<file path="src/rtl/mips_mem_pkg.sv">
// Shared definitions for the CPU-side data memory access path.
// Holds access-size encodings, FSM state type, request record and the alignment predicate.
// No logic here; consumers are mem_access_unit and mem_lane_align.
package mips_mem_pkg;

  localparam logic [1:0] SZ_BYTE = 2'b00;
  localparam logic [1:0] SZ_HALF = 2'b01;
  localparam logic [1:0] SZ_WORD = 2'b10;
  localparam logic [1:0] SZ_BAD  = 2'b11;

  typedef enum logic [1:0] {
    IDLE    = 2'd0,
    RD_WAIT = 2'd1,
    RMW     = 2'd2
  } state_e;

  // Request fields that must survive past the accept cycle. Only the low
  // half of the store data is kept: word stores complete in the accept cycle.
  typedef struct packed {
    logic [1:0]  size;
    logic        uns;
    logic [31:0] addr;
    logic [15:0] wdata;
  } req_t;

  // True when the access cannot be served: half on odd address, word not on
  // a 4-byte boundary, or the reserved size code.
  function automatic logic is_misaligned(input logic [1:0] size, input logic [1:0] off);
    case (size)
      SZ_BYTE: return 1'b0;
      SZ_HALF: return off[0];
      SZ_WORD: return (off != 2'b00);
      default: return 1'b1;
    endcase
  endfunction

endpackage

</file>
<file path="src/rtl/mem_lane_align.sv">
// Byte-lane steering between a big-endian memory word and CPU load/store data.
// Latency: purely combinational.
// Backpressure: none; outputs follow inputs every cycle.
module mem_lane_align
  import mips_mem_pkg::*;
(
  input  logic [1:0]  size,
  input  logic        uns,
  input  logic [1:0]  off,
  input  logic [31:0] mem_word,
  input  logic [15:0] wdata,
  output logic [31:0] load_data,
  output logic [31:0] store_word
);

  logic [7:0]  byte_lane;
  logic [15:0] half_lane;
  logic [31:0] mask;
  logic [31:0] ins;
  logic [4:0]  sh;

  // Offset 0 is the most significant lane, so lanes move right as offset grows.
  assign sh = {off, 3'b000};

  // Pick the addressed lane and sign- or zero-extend it.
  always_comb begin
    byte_lane = 8'h00;
    half_lane = off[1] ? mem_word[15:0] : mem_word[31:16];
    case (off)
      2'd0:    byte_lane = mem_word[31:24];
      2'd1:    byte_lane = mem_word[23:16];
      2'd2:    byte_lane = mem_word[15:8];
      default: byte_lane = mem_word[7:0];
    endcase
    case (size)
      SZ_BYTE: load_data = uns ? {24'h000000, byte_lane} : {{24{byte_lane[7]}}, byte_lane};
      SZ_HALF: load_data = uns ? {16'h0000, half_lane} : {{16{half_lane[15]}}, half_lane};
      default: load_data = mem_word;
    endcase
  end

  // Overlay the low byte/half of the store data onto the addressed lane.
  always_comb begin
    mask = 32'h0000_0000;
    ins  = 32'h0000_0000;
    case (size)
      SZ_BYTE: begin
        mask = 32'hFF00_0000 >> sh;
        ins  = {wdata[7:0], 24'h000000} >> sh;
      end
      SZ_HALF: begin
        mask = 32'hFFFF_0000 >> sh;
        ins  = {wdata, 16'h0000} >> sh;
      end
      default: ;
    endcase
    store_word = (mem_word & ~mask) | (ins & mask);
  end

endmodule

</file>
<file path="src/rtl/mem_access_unit.sv">
// Load/store sequencer between a CPU request port and a synchronous single-port word memory.
// Latency: word store / fault respond at T+1; loads and sub-word stores (read-merge-write) at T+2.
// Backpressure: req_ready is high only in IDLE; requests offered while busy are ignored.
module mem_access_unit
  import mips_mem_pkg::*;
#(
  parameter int ADDR_WIDTH = 10,
  parameter int DATA_WIDTH = 32
) (
  input  logic                  clk,
  input  logic                  rst,
  input  logic                  req_valid,
  output logic                  req_ready,
  input  logic                  req_we,
  input  logic [1:0]            req_size,
  input  logic                  req_unsigned,
  input  logic [31:0]           req_addr,
  input  logic [DATA_WIDTH-1:0] req_wdata,
  output logic                  resp_valid,
  output logic [DATA_WIDTH-1:0] resp_rdata,
  output logic                  resp_misalign,
  output logic [ADDR_WIDTH-1:0] mem_address,
  output logic [DATA_WIDTH-1:0] mem_dataIn,
  output logic                  mem_WR_RD,
  input  logic [DATA_WIDTH-1:0] mem_dataOut
);

  state_e      state_q, state_d;
  req_t        req_q;
  logic        accept;
  logic        misalign_in;
  logic        word_store;
  logic [31:0] load_data;
  logic [31:0] store_word;
  logic        unused_addr_bits;

  assign req_ready   = (state_q == IDLE);
  assign accept      = req_valid && req_ready;
  assign misalign_in = is_misaligned(req_size, req_addr[1:0]);
  assign word_store  = req_we && (req_size == SZ_WORD);

  // Address bits above the memory size wrap and are deliberately dropped.
  assign unused_addr_bits = ^{req_addr[31:ADDR_WIDTH+2], req_q.addr[31:ADDR_WIDTH+2]};

  mem_lane_align u_align (
    .size       (req_q.size),
    .uns        (req_q.uns),
    .off        (req_q.addr[1:0]),
    .mem_word   (mem_dataOut),
    .wdata      (req_q.wdata),
    .load_data  (load_data),
    .store_word (store_word)
  );

  // Next state and memory port drive; reset always suppresses a write.
  always_comb begin
    state_d     = state_q;
    mem_WR_RD   = 1'b1;
    mem_address = req_q.addr[ADDR_WIDTH+1:2];
    mem_dataIn  = store_word;
    case (state_q)
      IDLE: begin
        mem_address = req_addr[ADDR_WIDTH+1:2];
        mem_dataIn  = req_wdata;
        if (accept && !misalign_in) begin
          if (word_store)   mem_WR_RD = 1'b0;
          else if (req_we)  state_d   = RMW;
          else              state_d   = RD_WAIT;
        end
      end
      RD_WAIT: state_d = IDLE;
      RMW: begin
        mem_WR_RD = 1'b0;
        state_d   = IDLE;
      end
      default: state_d = IDLE;
    endcase
    if (rst) mem_WR_RD = 1'b1;
  end

  // FSM state register.
  always_ff @(posedge clk) begin
    if (rst) state_q <= IDLE;
    else     state_q <= state_d;
  end

  // Capture the request on accept for use in the follow-up cycle.
  always_ff @(posedge clk) begin
    if (rst) begin
      req_q <= '0;
    end else if (accept) begin
      req_q.size  <= req_size;
      req_q.uns   <= req_unsigned;
      req_q.addr  <= req_addr;
      req_q.wdata <= req_wdata[15:0];
    end
  end

  // Completion pulse; read data holds until the next completion.
  always_ff @(posedge clk) begin
    if (rst) begin
      resp_valid    <= 1'b0;
      resp_misalign <= 1'b0;
      resp_rdata    <= '0;
    end else begin
      resp_valid <= 1'b0;
      if (accept && (misalign_in || word_store)) begin
        resp_valid    <= 1'b1;
        resp_misalign <= misalign_in;
        resp_rdata    <= '0;
      end else if (state_q == RD_WAIT) begin
        resp_valid    <= 1'b1;
        resp_misalign <= 1'b0;
        resp_rdata    <= load_data;
      end else if (state_q == RMW) begin
        resp_valid    <= 1'b1;
        resp_misalign <= 1'b0;
        resp_rdata    <= '0;
      end
    end
  end

endmodule
</file>
<file path="config.mk">
export PLATFORM = asap7
export DESIGN_NAME = mem_access_unit
export DESIGN_NICKNAME = d
export VERILOG_FILES = /design/src/rtl/mips_mem_pkg.sv /design/src/rtl/mem_lane_align.sv /design/src/rtl/mem_access_unit.sv
export SDC_FILE = /design/constraint.sdc
export NUM_CORES = 1
export LEC_CHECK = 0
export ABC_AREA = 1
export BUFFER_PORTS_ARGS = -buffer_cell BUFx4_ASAP7_75t_R
export CORE_UTILIZATION = 38
export CORNER = WC
export DETAILED_ROUTE_END_ITERATION = 6
export PLACE_DENSITY = 0.73
export SYNTH_ARGS = -nofsm -noshare
export SYNTH_HDL_FRONTEND = slang
export SYNTH_SLANG_ARGS = --single-unit
</file>
<file path="constraint.sdc">
# times in ps, capacitances in fF
create_clock -name clk -period 500 [get_ports clk]
set_clock_uncertainty 5 [all_clocks]
set_input_delay 75 -clock clk [delete_from_list [all_inputs] [get_ports clk]]
set_output_delay 75 -clock clk [all_outputs]
set_load 0.5 [all_outputs]
</file>
<file path="asap7_excerpts/config.mk">
# Some lines of asap7/config.mk
# The design's config.mk overrides what is set with ?=.
export DONT_USE_CELLS          = *x1p*_ASAP7* *xp*_ASAP7*
export DONT_USE_CELLS          += SDF* ICG*
export IO_PLACER_H             ?= M4
export IO_PLACER_V             ?= M5
export PLACE_DENSITY ?= 0.60
export MIN_ROUTING_LAYER       ?= M2
export MIN_CLK_ROUTING_LAYER   ?= M4
export MAX_ROUTING_LAYER       ?= M7
</file>
<file path="asap7_excerpts/tech.lef">
# Some lines of asap7/lef/asap7_tech_1x_201209.lef
LAYER M1
  TYPE ROUTING ;
  DIRECTION VERTICAL ;
  PITCH 0.036 ;
  WIDTH 0.018 ;
END M1
LAYER M2
  TYPE ROUTING ;
  DIRECTION HORIZONTAL ;
  WIDTH 0.018 ;
  PITCH 0.045 0.036 ;
END M2
LAYER M3
  TYPE ROUTING ;
  DIRECTION VERTICAL ;
  PITCH 0.036 ;
  WIDTH 0.018 ;
END M3
LAYER M4
  TYPE ROUTING ;
  DIRECTION HORIZONTAL ;
  PITCH 0.048 ;
  WIDTH 0.024 ;
END M4
LAYER M5
  TYPE ROUTING ;
  DIRECTION VERTICAL ;
  PITCH 0.048 ;
  WIDTH 0.024 ;
END M5
LAYER M6
  TYPE ROUTING ;
  DIRECTION HORIZONTAL ;
  PITCH 0.064 ;
  WIDTH 0.032 ;
END M6
LAYER M7
  TYPE ROUTING ;
  DIRECTION VERTICAL ;
  PITCH 0.064 ;
  WIDTH 0.032 ;
  TYPE ROUTING ;
  DIRECTION VERTICAL ;
END M7
# Some lines of asap7/lef/asap7sc7p5t_28_R_1x_220121a.lef
SITE asap7sc7p5t
  CLASS CORE ;
  SIZE 0.054 BY 0.270 ;
END asap7sc7p5t
</file>
<file path="asap7_excerpts/setRC.tcl">
# Some lines of asap7/setRC.tcl
# Resistance in kohm and capacitance in fF, per um of wire. Final timing uses extracted values instead.
set_layer_rc -layer M2 -resistance 4.62311E-02 -capacitance 1.84542E-01
set_layer_rc -layer M3 -resistance 3.63251E-02 -capacitance 1.53955E-01
set_layer_rc -layer M4 -resistance 2.03083E-02 -capacitance 1.89434E-01
set_layer_rc -layer M5 -resistance 1.93005E-02 -capacitance 1.71593E-01
set_layer_rc -layer M6 -resistance 1.18619E-02 -capacitance 1.76146E-01
set_layer_rc -layer M7 -resistance 1.25311E-02 -capacitance 1.47030E-01
set_wire_rc -signal -resistance 3.23151E-02 -capacitance 1.73323E-01
set_wire_rc -clock -resistance 5.13971E-02 -capacitance 1.44549E-01
</file>
<file path="asap7_excerpts/cells.lib">
/* Excerpt of the cell library that the flow read, with its values unchanged. It holds, for a
   selection of cell families, the type with the most total area after synthesis of run 1. Some
   cells of the worst setup path after layout of run 1 are included. Delay tables are given for some
   arcs of that path. Further tables are examples, with their first few index points only. All files
   have the units and conditions of the first. Everything else is left out. */
/* asap7/lib/NLDM/asap7sc7p5t_AO_RVT_SS_nldm_211120.lib.gz */
library (asap7sc7p5t_AO_RVT_SS_nldm_211120) {
  delay_model : table_lookup;
  capacitive_load_unit (1,ff);
  leakage_power_unit : "1pW";
  time_unit : "1ps";
  voltage_unit : "1V";
  nom_temperature : 100;
  nom_voltage : 0.63;
  operating_conditions (PVT_0P63V_100C) {
    process : 1;
    temperature : 100;
    voltage : 0.63;
  }
  cell (AOI21x1_ASAP7_75t_R) {
    area : 0.11664;
    leakage_power () {
      value : 1808.77;
    }
    pin (Y) {
      direction : output;
      function : "(!A1 * !B) + (!A2 * !B)";
    }
    pin (A1) {
      direction : input;
      capacitance : 1.02945;
    }
    pin (A2) {
      direction : input;
      capacitance : 0.885352;
    }
    pin (B) {
      direction : input;
      capacitance : 1.06635;
    }
  }
}
/* asap7/lib/NLDM/asap7sc7p5t_OA_RVT_SS_nldm_211120.lib.gz */
library (asap7sc7p5t_OA_RVT_SS_nldm_211120) {
  power_lut_template (power_template_7x7_x1) {
    variable_1 : input_transition_time;
    variable_2 : total_output_net_capacitance;
  }
  cell (OAI21x1_ASAP7_75t_R) {
    area : 0.11664;
    leakage_power () {
      value : 1909.21;
    }
    pin (Y) {
      direction : output;
      function : "(!A1 * !A2) + (!B)";
      internal_power () {
        related_pin : "B";
        when : "(!A1 * A2)";
        rise_power (power_template_7x7_x1) {
          index_1 ("5, 10");
          index_2 ("0.72, 1.44, 2.88");
          values ( \
            "0.260313, 0.26357, 0.266428", \
            "0.255686, 0.258936, 0.263544" \
          );
        }
      }
    }
    pin (A1) {
      direction : input;
      capacitance : 1.02824;
    }
    pin (A2) {
      direction : input;
      capacitance : 0.874367;
    }
    pin (B) {
      direction : input;
      capacitance : 1.16756;
    }
  }
}
/* asap7/lib/NLDM/asap7sc7p5t_SEQ_RVT_SS_nldm_220123.lib */
library (asap7sc7p5t_SEQ_RVT_SS_nldm_220123) {
  power_lut_template (passive_power_template_7x1) {
    variable_1 : input_transition_time;
  }
  cell (DFFHQNx1_ASAP7_75t_R) {
    area : 0.2916;
    leakage_power () {
      value : 3148.24;
    }
    pin (QN) {
      direction : output;
      function : "IQN";
    }
    pin (CLK) {
      direction : input;
      capacitance : 0.446638;
      internal_power () {
        when : "(!D * !QN)";
        fall_power (passive_power_template_7x1) {
          index_1 ("5, 10, 20");
          values ( \
            "0.451302, 0.449199, 0.445102" \
          );
        }
      }
    }
    pin (D) {
      direction : input;
      capacitance : 0.524726;
    }
    ff (IQN,IQNN) {
      clocked_on : "CLK";
      next_state : "!D";
    }
  }
}
/* asap7/lib/NLDM/asap7sc7p5t_SIMPLE_RVT_SS_nldm_211120.lib.gz */
library (asap7sc7p5t_SIMPLE_RVT_SS_nldm_211120) {
  lu_table_template (delay_template_7x7_x1) {
    variable_1 : input_net_transition;
    variable_2 : total_output_net_capacitance;
  }
  cell (AND2x2_ASAP7_75t_R) {
    area : 0.08748;
    pin (Y) {
      direction : output;
      function : "(A * B)";
      timing () {
        related_pin : "A";
        timing_sense : positive_unate;
        timing_type : combinational;
        cell_rise (delay_template_7x7_x1) {
          index_1 ("5, 10, 20, 40, 80, 160, 320");
          index_2 ("1.44, 2.88, 5.76, 11.52, 23.04, 46.08, 92.16");
          values ( \
            "28.3316, 34.0124, 44.018, 62.8871, 99.9702, 173.82, 321.398", \
            "29.7593, 35.4373, 45.4499, 64.3206, 101.411, 175.287, 322.839", \
            "32.3821, 38.0424, 48.0519, 66.9258, 104.02, 177.899, 325.455", \
            "37.2507, 42.8406, 52.8431, 71.8235, 108.918, 182.801, 330.359", \
            "44.7784, 50.621, 60.8046, 79.8156, 116.901, 190.783, 338.347", \
            "55.4536, 61.563, 71.9783, 91.0546, 128.687, 202.33, 349.725", \
            "69.5772, 76.2501, 87.1494, 106.332, 143.554, 217.55, 365.145" \
          );
        }
      }
    }
    pin (A) {
      direction : input;
      capacitance : 0.447496;
    }
    pin (B) {
      direction : input;
      capacitance : 0.490388;
    }
  }
  cell (NAND2x1_ASAP7_75t_R) {
    area : 0.08748;
    leakage_power () {
      value : 1019.9;
    }
    pin (Y) {
      direction : output;
      function : "(!A) + (!B)";
      timing () {
        related_pin : "B";
        timing_sense : negative_unate;
        timing_type : combinational;
        cell_fall (delay_template_7x7_x1) {
          index_1 ("5, 10, 20, 40, 80, 160, 320");
          index_2 ("0.72, 1.44, 2.88, 5.76, 11.52, 23.04, 46.08");
          values ( \
            "9.04854, 12.295, 18.7377, 31.3295, 56.5121, 106.926, 207.685", \
            "10.6959, 13.9157, 20.2713, 32.9274, 58.1465, 108.504, 209.284", \
            "13.6523, 17.3212, 23.6727, 36.3268, 61.5266, 111.892, 212.49", \
            "17.6222, 22.6604, 30.5918, 43.5317, 68.4885, 118.522, 219.377", \
            "22.5577, 29.4689, 40.4363, 56.6554, 82.4762, 132.469, 232.882", \
            "28.3729, 38.0318, 53.0942, 75.6394, 108.877, 159.779, 261.03", \
            "34.65, 47.8183, 68.7592, 99.8869, 144.873, 213.552, 318.866" \
          );
        }
      }
    }
    pin (A) {
      direction : input;
      capacitance : 0.924899;
    }
    pin (B) {
      direction : input;
      capacitance : 0.924444;
    }
  }
}
</file>
Word-level counts from Yosys, hierarchy flattened
Index checks and enable logic that the tools add are counted.
{"block": "totals", "word_cells": 64, "in_bits": 103, "out_inout_bits": 78, "ff_bits": 67}
{"block": "op_classes", "n_reduce_logical": 16, "n_eq_ne": 7, "bitwise_logic": 6, "n_shift": 4, "mux": 23}
{"cell": "$pmux 32 s2", "n": 3}
{"cell": "$mux 32", "n": 5}
{"cell": "$and 32x32->32", "n": 2}
{"cell": "$shr 32x5->32", "n": 2}
{"cell": "$shr 32x5->32 const A", "n": 2}
{"cell": "$not 32->32", "n": 1}
{"cell": "$or 32x32->32", "n": 1}
{"cell": "$pmux 8 s3", "n": 1}
{"cell": "$mux 16", "n": 1}
{"cell": "$mux 10", "n": 1}
{"cell": "$mux 1", "n": 9}
{"cell": "$eq 2x1->1 const B", "n": 4}
{"cell": "$logic_not 2->1", "n": 4}
{"cell": "$eq 2x2->1 const B", "n": 3}
{"cell": "$logic_and 1x1->1", "n": 4}
{"cell": "$reduce_bool 2->1", "n": 2}
{"cell": "$reduce_or 2->1", "n": 2}
{"cell": "$pmux 1 s3", "n": 1}
{"cell": "$reduce_bool 3->1", "n": 1}
{"cell": "$mux 2", "n": 1}
{"cell": "$not 1->1", "n": 2}
{"cell": "$pmux 1 s2", "n": 1}
{"cell": "$reduce_and 2->1", "n": 1}
{"cell": "$logic_not 1->1", "n": 1}
{"cell": "$logic_or 1x1->1", "n": 1}

Depth between registers and ports, before layout
Gate-level depths: netlist of run 1.
{"block": "depth", "depth_word": 7, "ltp_mapped": 9, "depth_no_buf": 7}

Cells and area by module
Synthesis of run 1 repeated with hierarchy kept, for this count alone.
{"block": "hier_totals", "hier_cells": 754, "hier_area_um2": 85.337}
{"module": "mem_access_unit", "cells_per_inst": 428, "instances": 1, "area_per_inst_um2": 54.383, "seq_area_each_um2": 19.537}
{"module": "mem_lane_align", "cells_per_inst": 326, "instances": 1, "area_per_inst_um2": 30.953, "seq_area_each_um2": 0.000}

Least setup slack after synthesis of run 1
OpenSTA, ideal clock, no wires.
{"block": "synth_path", "path_type": "flip-flop to output port", "start": "register req_q[49] (netlist name)", "end": "output mem_dataIn[3]", "t_arrival_ps": 358.9, "slack_ps": 61.1, "path_stages_with_launch": 9, "t_required_ps": 420.0, "path_buffers": 1, "cell_sequence": "DFFHQNx1 -> INVx2 -> NAND2x2 -> BUFx2 -> NAND2x1 -> OAI21x1 -> AND2x2 -> OAI21x1 -> AOI22x1"}
{"block": "synth_between", "elab_chain_cells": 6, "elab_cells_between_ends": 9, "cone_classes": "eq/ne: 1; mux: 3; bitwise: 4; reduce/logical: 1"}
{"element": "$eq 2x1->1 / $logic_not 2->1 (equally long branches)", "line": "mem_lane_align.sv:46", "rtl": "case (size)"}
{"element": "$pmux 32 s2", "line": "mem_lane_align.sv:46"}
{"element": "$not 32->32", "line": "mem_lane_align.sv:57", "rtl": "store_word = (mem_word & ~mask) | (ins & mask);"}
{"element": "$and 32x32->32", "line": "mem_lane_align.sv:57"}
{"element": "$or 32x32->32 *", "line": "mem_lane_align.sv:57"}
{"element": "$mux 32 *", "line": "mem_access_unit.sv:61", "rtl": "case (state_q)"}
{"element": "end: declaration", "line": "mem_access_unit.sv:23", "rtl": "output logic [DATA_WIDTH-1:0] mem_dataIn,"}
Every way passes the cells marked *; elsewhere a longest branch is shown, timed or not.

Final worst setup path of run 1
{"block": "layout_path", "start": "register req_q[50] (netlist name)", "end": "output mem_dataIn[2]"}
{"block": "layout_between", "elab_chain_cells": 6, "elab_cells_between_ends": 9, "cone_classes": "eq/ne: 1; mux: 3; bitwise: 4; reduce/logical: 1"}
{"element": "$eq 2x1->1 / $logic_not 2->1 (equally long branches)", "line": "mem_lane_align.sv:46"}
{"element": "$pmux 32 s2", "line": "mem_lane_align.sv:46"}
{"element": "$not 32->32", "line": "mem_lane_align.sv:57"}
{"element": "$and 32x32->32", "line": "mem_lane_align.sv:57"}
{"element": "$or 32x32->32 *", "line": "mem_lane_align.sv:57"}
{"element": "$mux 32 *", "line": "mem_access_unit.sv:61"}
Marks and branches as above.

The excerpt's cells in the synthesized netlist of run 1
{"cell": "DFFHQNx1", "n": 67, "total_area_um2": 19.537}
{"cell": "OAI21x1", "n": 68, "total_area_um2": 7.932}
{"cell": "NAND2x1", "n": 65, "total_area_um2": 5.686}
{"cell": "AOI21x1", "n": 45, "total_area_um2": 5.249}
{"cell": "AND2x2", "n": 11, "total_area_um2": 0.962}
{"cell": "other types (19)", "n": 411, "total_area_um2": 34.963}
{"cell": "total", "n": 667, "total_area_um2": 74.329}

Cell delays on the worst setup path of the routed design of run 1
Loads are pin plus wire capacitance. Wire resistance can move a delay away from a plain table lookup.
{"block": "layout_launch", "path_type": "flip-flop to output port", "launch_clk_at_ps": 91.4}
{"cell": "DFFHQNx2", "pins": "CLK to QN", "edge_in_out": "rise to fall", "input_wire_delay_ps": 0.0, "input_slew_ps": 31.0, "load_fF": 4.36, "arc_delay_ps": 113.8, "t_out_ps": 205.2}
{"cell": "NAND2x2", "pins": "A to Y", "edge_in_out": "fall to rise", "input_wire_delay_ps": 0.3, "input_slew_ps": 58.8, "load_fF": 3.56, "arc_delay_ps": 40.3, "t_out_ps": 245.8}
{"cell": "BUFx6f", "pins": "A to Y", "edge_in_out": "rise to rise", "input_wire_delay_ps": 0.2, "input_slew_ps": 45.4, "load_fF": 8.35, "arc_delay_ps": 39.9, "t_out_ps": 285.9}
{"cell": "NAND2x1", "pins": "B to Y", "edge_in_out": "rise to fall", "input_wire_delay_ps": 1.7, "input_slew_ps": 28.5, "load_fF": 1.42, "arc_delay_ps": 19.4, "t_out_ps": 307.1}
{"cell": "OAI21x1", "pins": "B to Y", "edge_in_out": "fall to rise", "input_wire_delay_ps": 0.1, "input_slew_ps": 25.1, "load_fF": 2.44, "arc_delay_ps": 21.0, "t_out_ps": 328.3}
{"cell": "AND2x2", "pins": "A to Y", "edge_in_out": "rise to rise", "input_wire_delay_ps": 0.2, "input_slew_ps": 53.0, "load_fF": 2.91, "arc_delay_ps": 45.2, "t_out_ps": 373.7}
{"cell": "OAI21x1", "pins": "A2 to Y", "edge_in_out": "rise to fall", "input_wire_delay_ps": 0.7, "input_slew_ps": 29.7, "load_fF": 1.03, "arc_delay_ps": 18.4, "t_out_ps": 392.8}
{"cell": "AOI22x1", "pins": "B1 to Y", "edge_in_out": "fall to rise", "input_wire_delay_ps": 0.1, "input_slew_ps": 22.5, "load_fF": 1.28, "arc_delay_ps": 26.4, "t_out_ps": 419.3}
{"cell": "BUFx4f", "pins": "A to Y", "edge_in_out": "rise to rise", "input_wire_delay_ps": 0.2, "input_slew_ps": 56.5, "load_fF": 0.69, "arc_delay_ps": 35.3, "t_out_ps": 454.8}
{"block": "layout_capture", "t_arrival_ps": 454.8, "t_required_ps": 420.0, "slack_ps": -34.8}

==> reports/metrics.yaml, run 1 <==
status: "complete, but fails checks"
violations: "setup timing"
finalWorstSetupSlack_ps: -34.84
tritoncts: "done"
cts_sinks: 67
setup_tns_ps: -715.2
grt_pass1_vias: 5659
path_max_fanout: 8
drc: 0
worstMarginPinSlew_ps: 210.2
grt_setup_unrepaired: "yes"
whs_endpoint: "resp_valid"
nets: 932
wl_um: 1973
die_h_um: 15.99
arrival_ps: 455
wl_m3_um: 912
clockBufferDepth: 2
synthCells: 667
endpoint_kind: "output port"
grt_use_total_pct: 9.205
path_clk_slew_ps: 31
pwr_density_cell_nw_per_um2: 3662
port_buffers: 160
cts_hold_buf: 0
htreeDepth: 3
worstHoldPathType: "in2reg"
drt_iter0_markers: 96
routed_via_density: 6.744
die_w_um: 15.99
setup-violations-final: 32
regArea_sq_um: 19.57
multi_input_area_sq_um: 45.24
crit_path_max_incr_delay_ps: 114
drtPass1Iterations: 3
drv_cap: 0
syn_area_sq_um: 74.33
r2r_cells: 10
fin_area_sq_um: 96.61
ff2ff_setup_slack_ps: 34
syn_nets: 770
layout_common_cells: "BUFx4, INVx1, OAI21x1, DFFHQNx1, NAND2x1"
hold-path-cell-count: 2
wl_per_cell_um: 2.108
syn_avg_cell_area_sq_um: 0.1114
die_area_sq_um: 255.5
cp_slowest_cell: "DFFHQNx2"
layoutNonFillerInstCount: 936
antennaDiodeCount: 0
drv_slew: 0
grt_pass1_wl_um: 2974
hpwl_um: 1536
p_leak_uw: 1.287
cp_data_required_time_ps: 420
max_freq_mhz: 1870
worstPathCellList: "NAND2x2 > BUFx6f > NAND2x1 > OAI21x1 > AND2x2 > OAI21x1 > AOI22x1 > BUFx4f"
ioPinCount: 181
utilization_pct: 50.36
synth-warning-count: 1
rows: 51
r2r_start: "req_q[50]"
worstHoldStart: "rst"
final_common_cell: "BUFx4"
gp_congestion: 0.5848
start_util_pct: 38.74
cts_buffers: 9
cp_top_family: "flip-flops"
irDropWorstVdd_mv: 1.598
r2r-end: "resp_rdata[1]"
core_sq_um: 191.8
dp.cells: 897
synth-seq-cells: 67
timing.final.crit_period_ps: 534.8
via_count: 6312
syn2layout_area_growth_pct: 29.97
wl_m2_um: 738
yosysSeqAreaShare_pct: 26.28
route.m4.wl_um: 214
cts-root-buf: "BUFx4"
cp.buffers_inverters: 2
drive_gt1_share_pct: 39.45
start_kind: "flip-flop"
grt_max_degree: 41
fin_crit_sh_pct: 107.0
ant_nets: 0
path_class: "reg2out"
n_fill_cell: 1046
dpl_cell_area_sq_um: 90.94
relSlewSlack_pct: 34.31
clkLatencyLatePin_ps: 92
grt-ovfl-total: 0
critPathMostFrequentCell: "OAI21x1"
hold_viol_final: 0
synth.distinct_cells: 24
cells by family (layout without fill, tap and decap cells):
family | Yosys count | count (layout) | share of synthesized area (%)
buffers and inverters | 174 | 341 | 13.73
XOR/XNOR | 1 | 1 | 0.2158
AO/OA/AOI/OAI | 259 | 259 | 39.68
AND/OR/NAND/NOR | 166 | 166 | 20.09
flip-flops | 67 | 67 | 26.28
sequential cells by signal, summed over array words and instances (netlist names):
| register | flops |
|---|---|
| resp_valid | 1 |
| resp_rdata | 32 |
| resp_misalign | 1 |
| req_q | 31 |
| state_q | 2 |
worst reg2reg max path, delay by kind of cell (launching register included):
family	cells	stage delay [ps]
simple gates	3	105
compound gates	3	80
buf+inv	4	140
flops	1	114
power breakdown:
| group | switching (uW) | internal (uW) |
|---|---|---|
| registers | 4.01 | 132 |
| logic | 67.7 | 61.6 |
| clock network | 45.1 | 42.2 |
repair_timing:
action | 4_1_cts | 5_1_grt
setup buffers | 11 | 8
pin swaps | 27 | 11
cloned | 3 | 1
gates resized for setup | 63 | 18
setup endpoints to repair | 42 | 42
routing by layer:
layer | GRT usage, % | share of wire (%)
M2 | 20.83 | 37
M3 | 16.83 | 46
M4 | 3.962 | 11
M5 | 3.579 | 5.5
M6 | 0 | 0
M7 | 0 | 0
final cells by class:
| class | instances | share of cell area (%) |
|---|---|---|
| multi-input combinational | 426 | 46.83 |
| timing repair inverter | 1 | 0.07546 |
| inverter | 117 | 5.494 |
| timing repair buffer | 207 | 22.52 |
| clock buffer | 13 | 1.524 |
| tap | 102 | 3.079 |
| clock inverter | 3 | 0.2264 |
| sequential | 67 | 20.25 |
cell usage after synthesis:
cell,n,share of area (%)
INVx1,110,6.5
OAI21x1,68,11
DFFHQNx1,67,26
NAND2x1,65,7.7
OA21x2,59,8.1
NOR2x1,54,6.4
AOI21x1,45,7.1
AO21x1,41,4.8
BUFx2,41,4.0
AND3x1,29,3.4
AOI22x1,16,3.1
OAI22x1,15,2.9
AND2x2,11,1.3
OA211x2,10,1.6
BUFx3,8,0.94
BUFx6f,7,1.4
INVx2,6,0.47
AOI221x1,5,1.4
NAND3x1,4,0.86
NAND2x2,2,0.39
BUFx12f,1,0.35
INVx3,1,0.098
OR3x1,1,0.12
XNOR2x2,1,0.22
worst max path at each step:
stage	slack (ps)	startpoint	cells after the start	end
6_report	-35	req_q[50]	8	mem_dataIn[2]
5_1_grt	-49	req_q[50]	8	mem_dataIn[21]
2_1_floorplan	61	req_q[49]	8	mem_dataIn[3]
3_3_place_gp	11	req_q[50]	7	mem_dataIn[23]
4_1_cts	-38	req_q[50]	8	mem_dataIn[16]
3_5_place_dp	9	req_q[50]	7	mem_dataIn[21]
per-stage QoR:
| step | hold WS, ps | setup slack [ps] | power, uW |
|---|---|---|---|
| after floorplan | 69.15 | 61.07 | 224.6 |
| after global placement | 72.77 | 10.53 | 259.3 |
| after detailed placement | 72.26 | 9.038 | 259.6 |
| after CTS | 10.27 | -38.35 | 351.6 |
| after global routing | 6.943 | -48.90 | 364.7 |
| final | 13.09 | -34.84 | 353.8 |
Note: power is estimated with default switching activity, not from simulation.
==> run 2, diff against run 1 <==
--- a/config.mk
+++ b/config.mk
@@ -10,7 +10,9 @@
 export CORE_UTILIZATION = 38
 export CORNER = WC
 export DETAILED_ROUTE_END_ITERATION = 6
+export HOLD_SLACK_MARGIN = 10.0
 export PLACE_DENSITY = 0.73
+export REMOVE_ABC_BUFFERS = 1
 export SYNTH_ARGS = -nofsm -noshare
 export SYNTH_HDL_FRONTEND = slang
 export SYNTH_SLANG_ARGS = --single-unit
==> reports/metrics.yaml, run 2 (synthesis results as in run 1) <==
p_leak_uw: 1.313
cp_data_required_time_ps: 420
ant_nets: 0
fin_crit_sh_pct: 106.9
p_int_uw: 246.5
multi_input_area_sq_um: 45.15
pre_cts_slack_ps: -26.64
violations: "setup timing"
reg_top3: "resp_rdata x32, req_q x31, state_q x2"
n_fill_cell: 1050
irDropWorstVdd_mv: 1.463
ioPinCount: 181
dpl_cell_area_sq_um: 91.58
die_w_um: 15.99
regArea_sq_um: 19.55
start_kind: "flip-flop"
hold_viol_final: 0
p_clk_share_pct: 25.8
comb_power_share_pct: 36.9
die_h_um: 15.99
grt_setup_unrepaired: "yes"
regMostFlops: "resp_rdata"
via_count: 6294
rows: 51
seqPwrFrac_pct: 37.3
worstMarginPinSlew_ps: 162.2
path_max_fanout: 8
cts_buffers: 9
die_area_sq_um: 255.5
drt_iter0_markers: 71
wl_um: 1951
timing.final.crit_period_ps: 534.5
largest_reg_flops: 32
grt_max_degree: 39
core_sq_um: 191.8
worstHoldPathType: "in2reg"
antennaDiodeCount: 0
gp_congestion: 0.5609
drv_slew: 0
syn2layout_area_growth_pct: 31.84
clkLatencyLatePin_ps: 92
grt_pass1_wl_um: 2997
fin_area_sq_um: 97.99
path_class: "reg2out"
utilization_pct: 51.08
p_switching_uw: 116.3
arrival_ps: 455
drc: 0
cts_sinks: 67
routed_via_density: 6.597
grt-ovfl-total: 0
layout_common_cells: "BUFx4, INVx1, OAI21x1, DFFHQNx1, NAND2x1"
nets: 950
endpoint_kind: "output port"
grt_use_total_pct: 9.133
path_clk_slew_ps: 33
cts-root-buf: "BUFx4"
layoutNonFillerInstCount: 954
clockBufferDepth: 2
finalWorstSetupSlack_ps: -34.55
swShare_pct: 31.94
drive_gt1_share_pct: 40.14
pwr_density_cell_nw_per_um2: 3715
htreeDepth: 3
status: "complete, but fails checks"
hpwl_um: 1510
relSlewSlack_pct: 49.30
setup-violations-final: 32
port_buffers: 160
dp.cells: 905
start_util_pct: 38.74
drtPass1Iterations: 4
report.power.total_uw: 364.1
wl_per_cell_um: 2.045
grt_pass1_vias: 5946
tritoncts: "done"
drv_cap: 0
max_freq_mhz: 1871
final_common_cell: "BUFx4"
==> run 2: cell types whose count changed in the layout (fill, tap and decap cells not counted), moves of 2 or more <==
cell,change
BUFx3,+2
INVx2,-2
BUFx2,+14
NOR2x2,-2
AND3x2,+2
NAND2x1,+3
NOR2x1,+2
==> run 2: path summary, 6_finish.rpt <==
check                startpoint              to  slack [ps]  cells after the start
setup / recovery      req_q[50]   mem_dataIn[4]         -35                      8
hold / removal        req_valid       req_q[12]          22                      2
setup reg to reg      req_q[49]  resp_rdata[20]         0.6                     11
hold reg to reg   resp_misalign   resp_misalign          71                      1
==> run 2: layout make-up <==
type / count / share of cell area (%)
clock buffers: 16 / 1.860
well taps: 102 / 3.035
inverters: 117 / 5.460
multi-input cells: 428 / 46.08
flip-flops and latches: 67 / 19.95
repair buffers: 223 / 23.55
repair inverters: 1 / 0.05951
==> run 2: repair_timing <==
action,in CTS,in global routing
hold buffers,0,2
cloned,5,2
endpoints found under the hold margin,0,2
endpoints found under the setup margin,65,50
pin swaps,23,16
setup buffers,16,8
gates resized for setup,63,17
==> run 2: power by group through the flow <==
| stage | Clock, uW | Sequential, uW | Combinational (uW) |
|---|---|---|---|
| global route | 98.2 | 136 | 141 |
| floorplan | 0 | 143 | 73.6 |
| detailed placement | 0 | 141 | 120 |
| global placement | 0 | 141 | 120 |
| finish | 93.9 | 136 | 134 |
| CTS | 94.4 | 136 | 130 |
==> run 2: worst max-delay path: stages (launching register included) <==
cell	delay [ps]
DFFHQNx2	100
BUFx6f	41
BUFx6f	29
NAND2x2	37
OAI21x1	33
AND2x2	44
OAI21x1	21
AOI22x1	21
BUFx4f	35
==> run 2: through the flow <==
step                hold slack, ps  setup TNS [ps]
global placement             71.30          -153.6
CTS                          10.88          -967.4
finish                       22.36          -800.9
floorplan                    61.32          -11336
detailed placement           71.69          -225.4
global route                 16.49           -1414
==> run 2: routing by layer <==
layer / global-route usage, % / wire length (um) / vias up
M7: 0 / 0 / -
M6: 0 / 0 / 0
M5: 4.316 / 128 / 2
M4: 3.130 / 170 / 107
M3: 16.90 / 886 / 361
M2: 20.51 / 766 / 3288
M1: - / - / 2536
==> run 3, diff against run 2 <==
--- a/config.mk
+++ b/config.mk
@@ -12,7 +12,7 @@
 export DETAILED_ROUTE_END_ITERATION = 6
 export HOLD_SLACK_MARGIN = 10.0
 export PLACE_DENSITY = 0.73
-export REMOVE_ABC_BUFFERS = 1
+export SKIP_CTS_REPAIR_TIMING = 1
 export SYNTH_ARGS = -nofsm -noshare
 export SYNTH_HDL_FRONTEND = slang
 export SYNTH_SLANG_ARGS = --single-unit
==> reports/metrics.yaml, run 3 (synthesis results as in run 1) <==
setup_tns_ps: -1003
final_common_cell: "BUFx4"
via_count: 6213
finalWorstSetupSlack_ps: -41.48
fin_area_sq_um: 95.57
p_clk_share_pct: 24.8
cts-root-buf: "BUFx4"
clkLatencyLatePin_ps: 92
ioPinCount: 181
worstMarginPinSlew_ps: 210.4
p_int_uw: 234.0
violations: "setup timing"
crit_path_max_incr_delay_ps: 122
ant_nets: 0
hpwl_um: 1536
fin_crit_sh_pct: 108.3
syn2layout_area_growth_pct: 28.58
cp_data_required_time_ps: 420
path_max_fanout: 5
p_leak_uw: 1.261
grt_pass1_vias: 5490
rows: 51
hold_ws_ps: 20.53
status: "complete, but fails checks"
arrival_ps: 461
pwr_density_cell_nw_per_um2: 3665
drt_iter0_markers: 117
antennaDiodeCount: 0
grt_pass1_wl_um: 2901
irDropWorstVdd_mv: 1.527
hold_viol_final: 0
drc: 0
die_area_sq_um: 255.5
grt-ovfl-total: 0
nets: 929
cts_buffers: 9
swShare_pct: 32.83
wl_um: 1930
core_sq_um: 191.8
wl_m3_um: 889
setup-violations-final: 32
dpl_cell_area_sq_um: 90.94
cp.buffers_inverters: 3
largest_reg_flops: 32
start_kind: "flip-flop"
path_class: "reg2out"
route.m4.wl_um: 217
drv_slew: 0
regMostFlops: "resp_rdata"
grt_use_total_pct: 8.964
gp_congestion: 0.5848
clockBufferDepth: 2
grt_max_degree: 41
die_h_um: 15.99
worstPathCellList: "NAND2x2 > BUFx6f > NAND2x1 > OAI21x1 > BUFx3 > AO21x1 > OA21x2 > BUFx4"
drv_cap: 0
cp_slowest_cell: "DFFHQNx2"
cts_sinks: 67
layout_common_cells: "BUFx4, INVx1, OAI21x1, DFFHQNx1, NAND2x1"
start_util_pct: 38.74
reg_top3: "resp_rdata x32, req_q x31, state_q x2"
timing.final.crit_period_ps: 541.5
endpoint_kind: "output port"
path_clk_slew_ps: 34
relSlewSlack_pct: 34.24
routed_via_density: 6.659
report.power.total_uw: 350.2
grt_setup_unrepaired: "yes"
seqPwrFrac_pct: 38.9
drtPass1Iterations: 4
worstHoldPathType: "in2reg"
wl_per_cell_um: 2.069
wl_m2_um: 724
drive_gt1_share_pct: 38.99
max_freq_mhz: 1847
die_w_um: 15.99
tritoncts: "done"
cp_top_family: "flip-flops"
port_buffers: 160
htreeDepth: 3
comb_power_share_pct: 36.3
p_switching_uw: 115.0
## run 3: cell count changes in the layout (fill, tap and decap cells not counted), sizes merged
| cell | previous run | this run |
|---|---|---|
| INV | 118 | 121 |
| BUF | 239 | 217 |
| NAND2 | 69 | 67 |
## run 3: area by class of cell
cell class | instances | area (sq um)
Fill cell | 1046 | 96.27
Tap cell | 102 | 2.974
Timing Repair inverter | 1 | 0.07290
Timing Repair Buffer | 204 | 20.94
Inverter | 117 | 5.307
Clock buffer | 13 | 1.473
Multi-Input combinational cell | 426 | 45.02
Clock inverter | 3 | 0.2187
Sequential cell | 67 | 19.57
## run 3: worst paths after layout
kind / startpoint / to / slack (ps) / cells past startpoint
worst max-delay path: req_q[50] / mem_dataIn[26] / -41 / 8
worst min-delay path: req_valid / req_q[8] / 21 / 2
worst max register to register: req_q[50] / resp_rdata[30] / 44 / 8
worst min register to register: resp_misalign / resp_misalign / 72 / 1
## run 3: per-stage QoR
stage / utilization, % / std cells / setup slack [ps]
CTS: 48.28 / 913 / -97.99
finish: 49.82 / 933 / -41.48
detailed placement: 47.40 / 897 / 9.038
floorplan: - / 667 / 61.07
global placement: 47.40 / 897 / 10.53
global route: 49.82 / 933 / -58.01
## run 3: power groups by stage
stage / clock network, uW / registers, uW / logic, uW
global route: 92.6 / 136 / 133
floorplan: 0 / 140 / 84.3
finish: 86.9 / 136 / 127
global placement: 0 / 141 / 119
detailed placement: 0 / 141 / 119
CTS: 88.3 / 136 / 119
## run 3: metal layers
metal  GRT usage [%]  part of all wire, %  vias up
M7                 0                    0        -
M2             20.61                   38     3217
M6                 0                    0        0
M3             16.16                   46      411
M4             3.992                   11       93
M1                 -                    -     2492
M5             3.296                  5.1        0
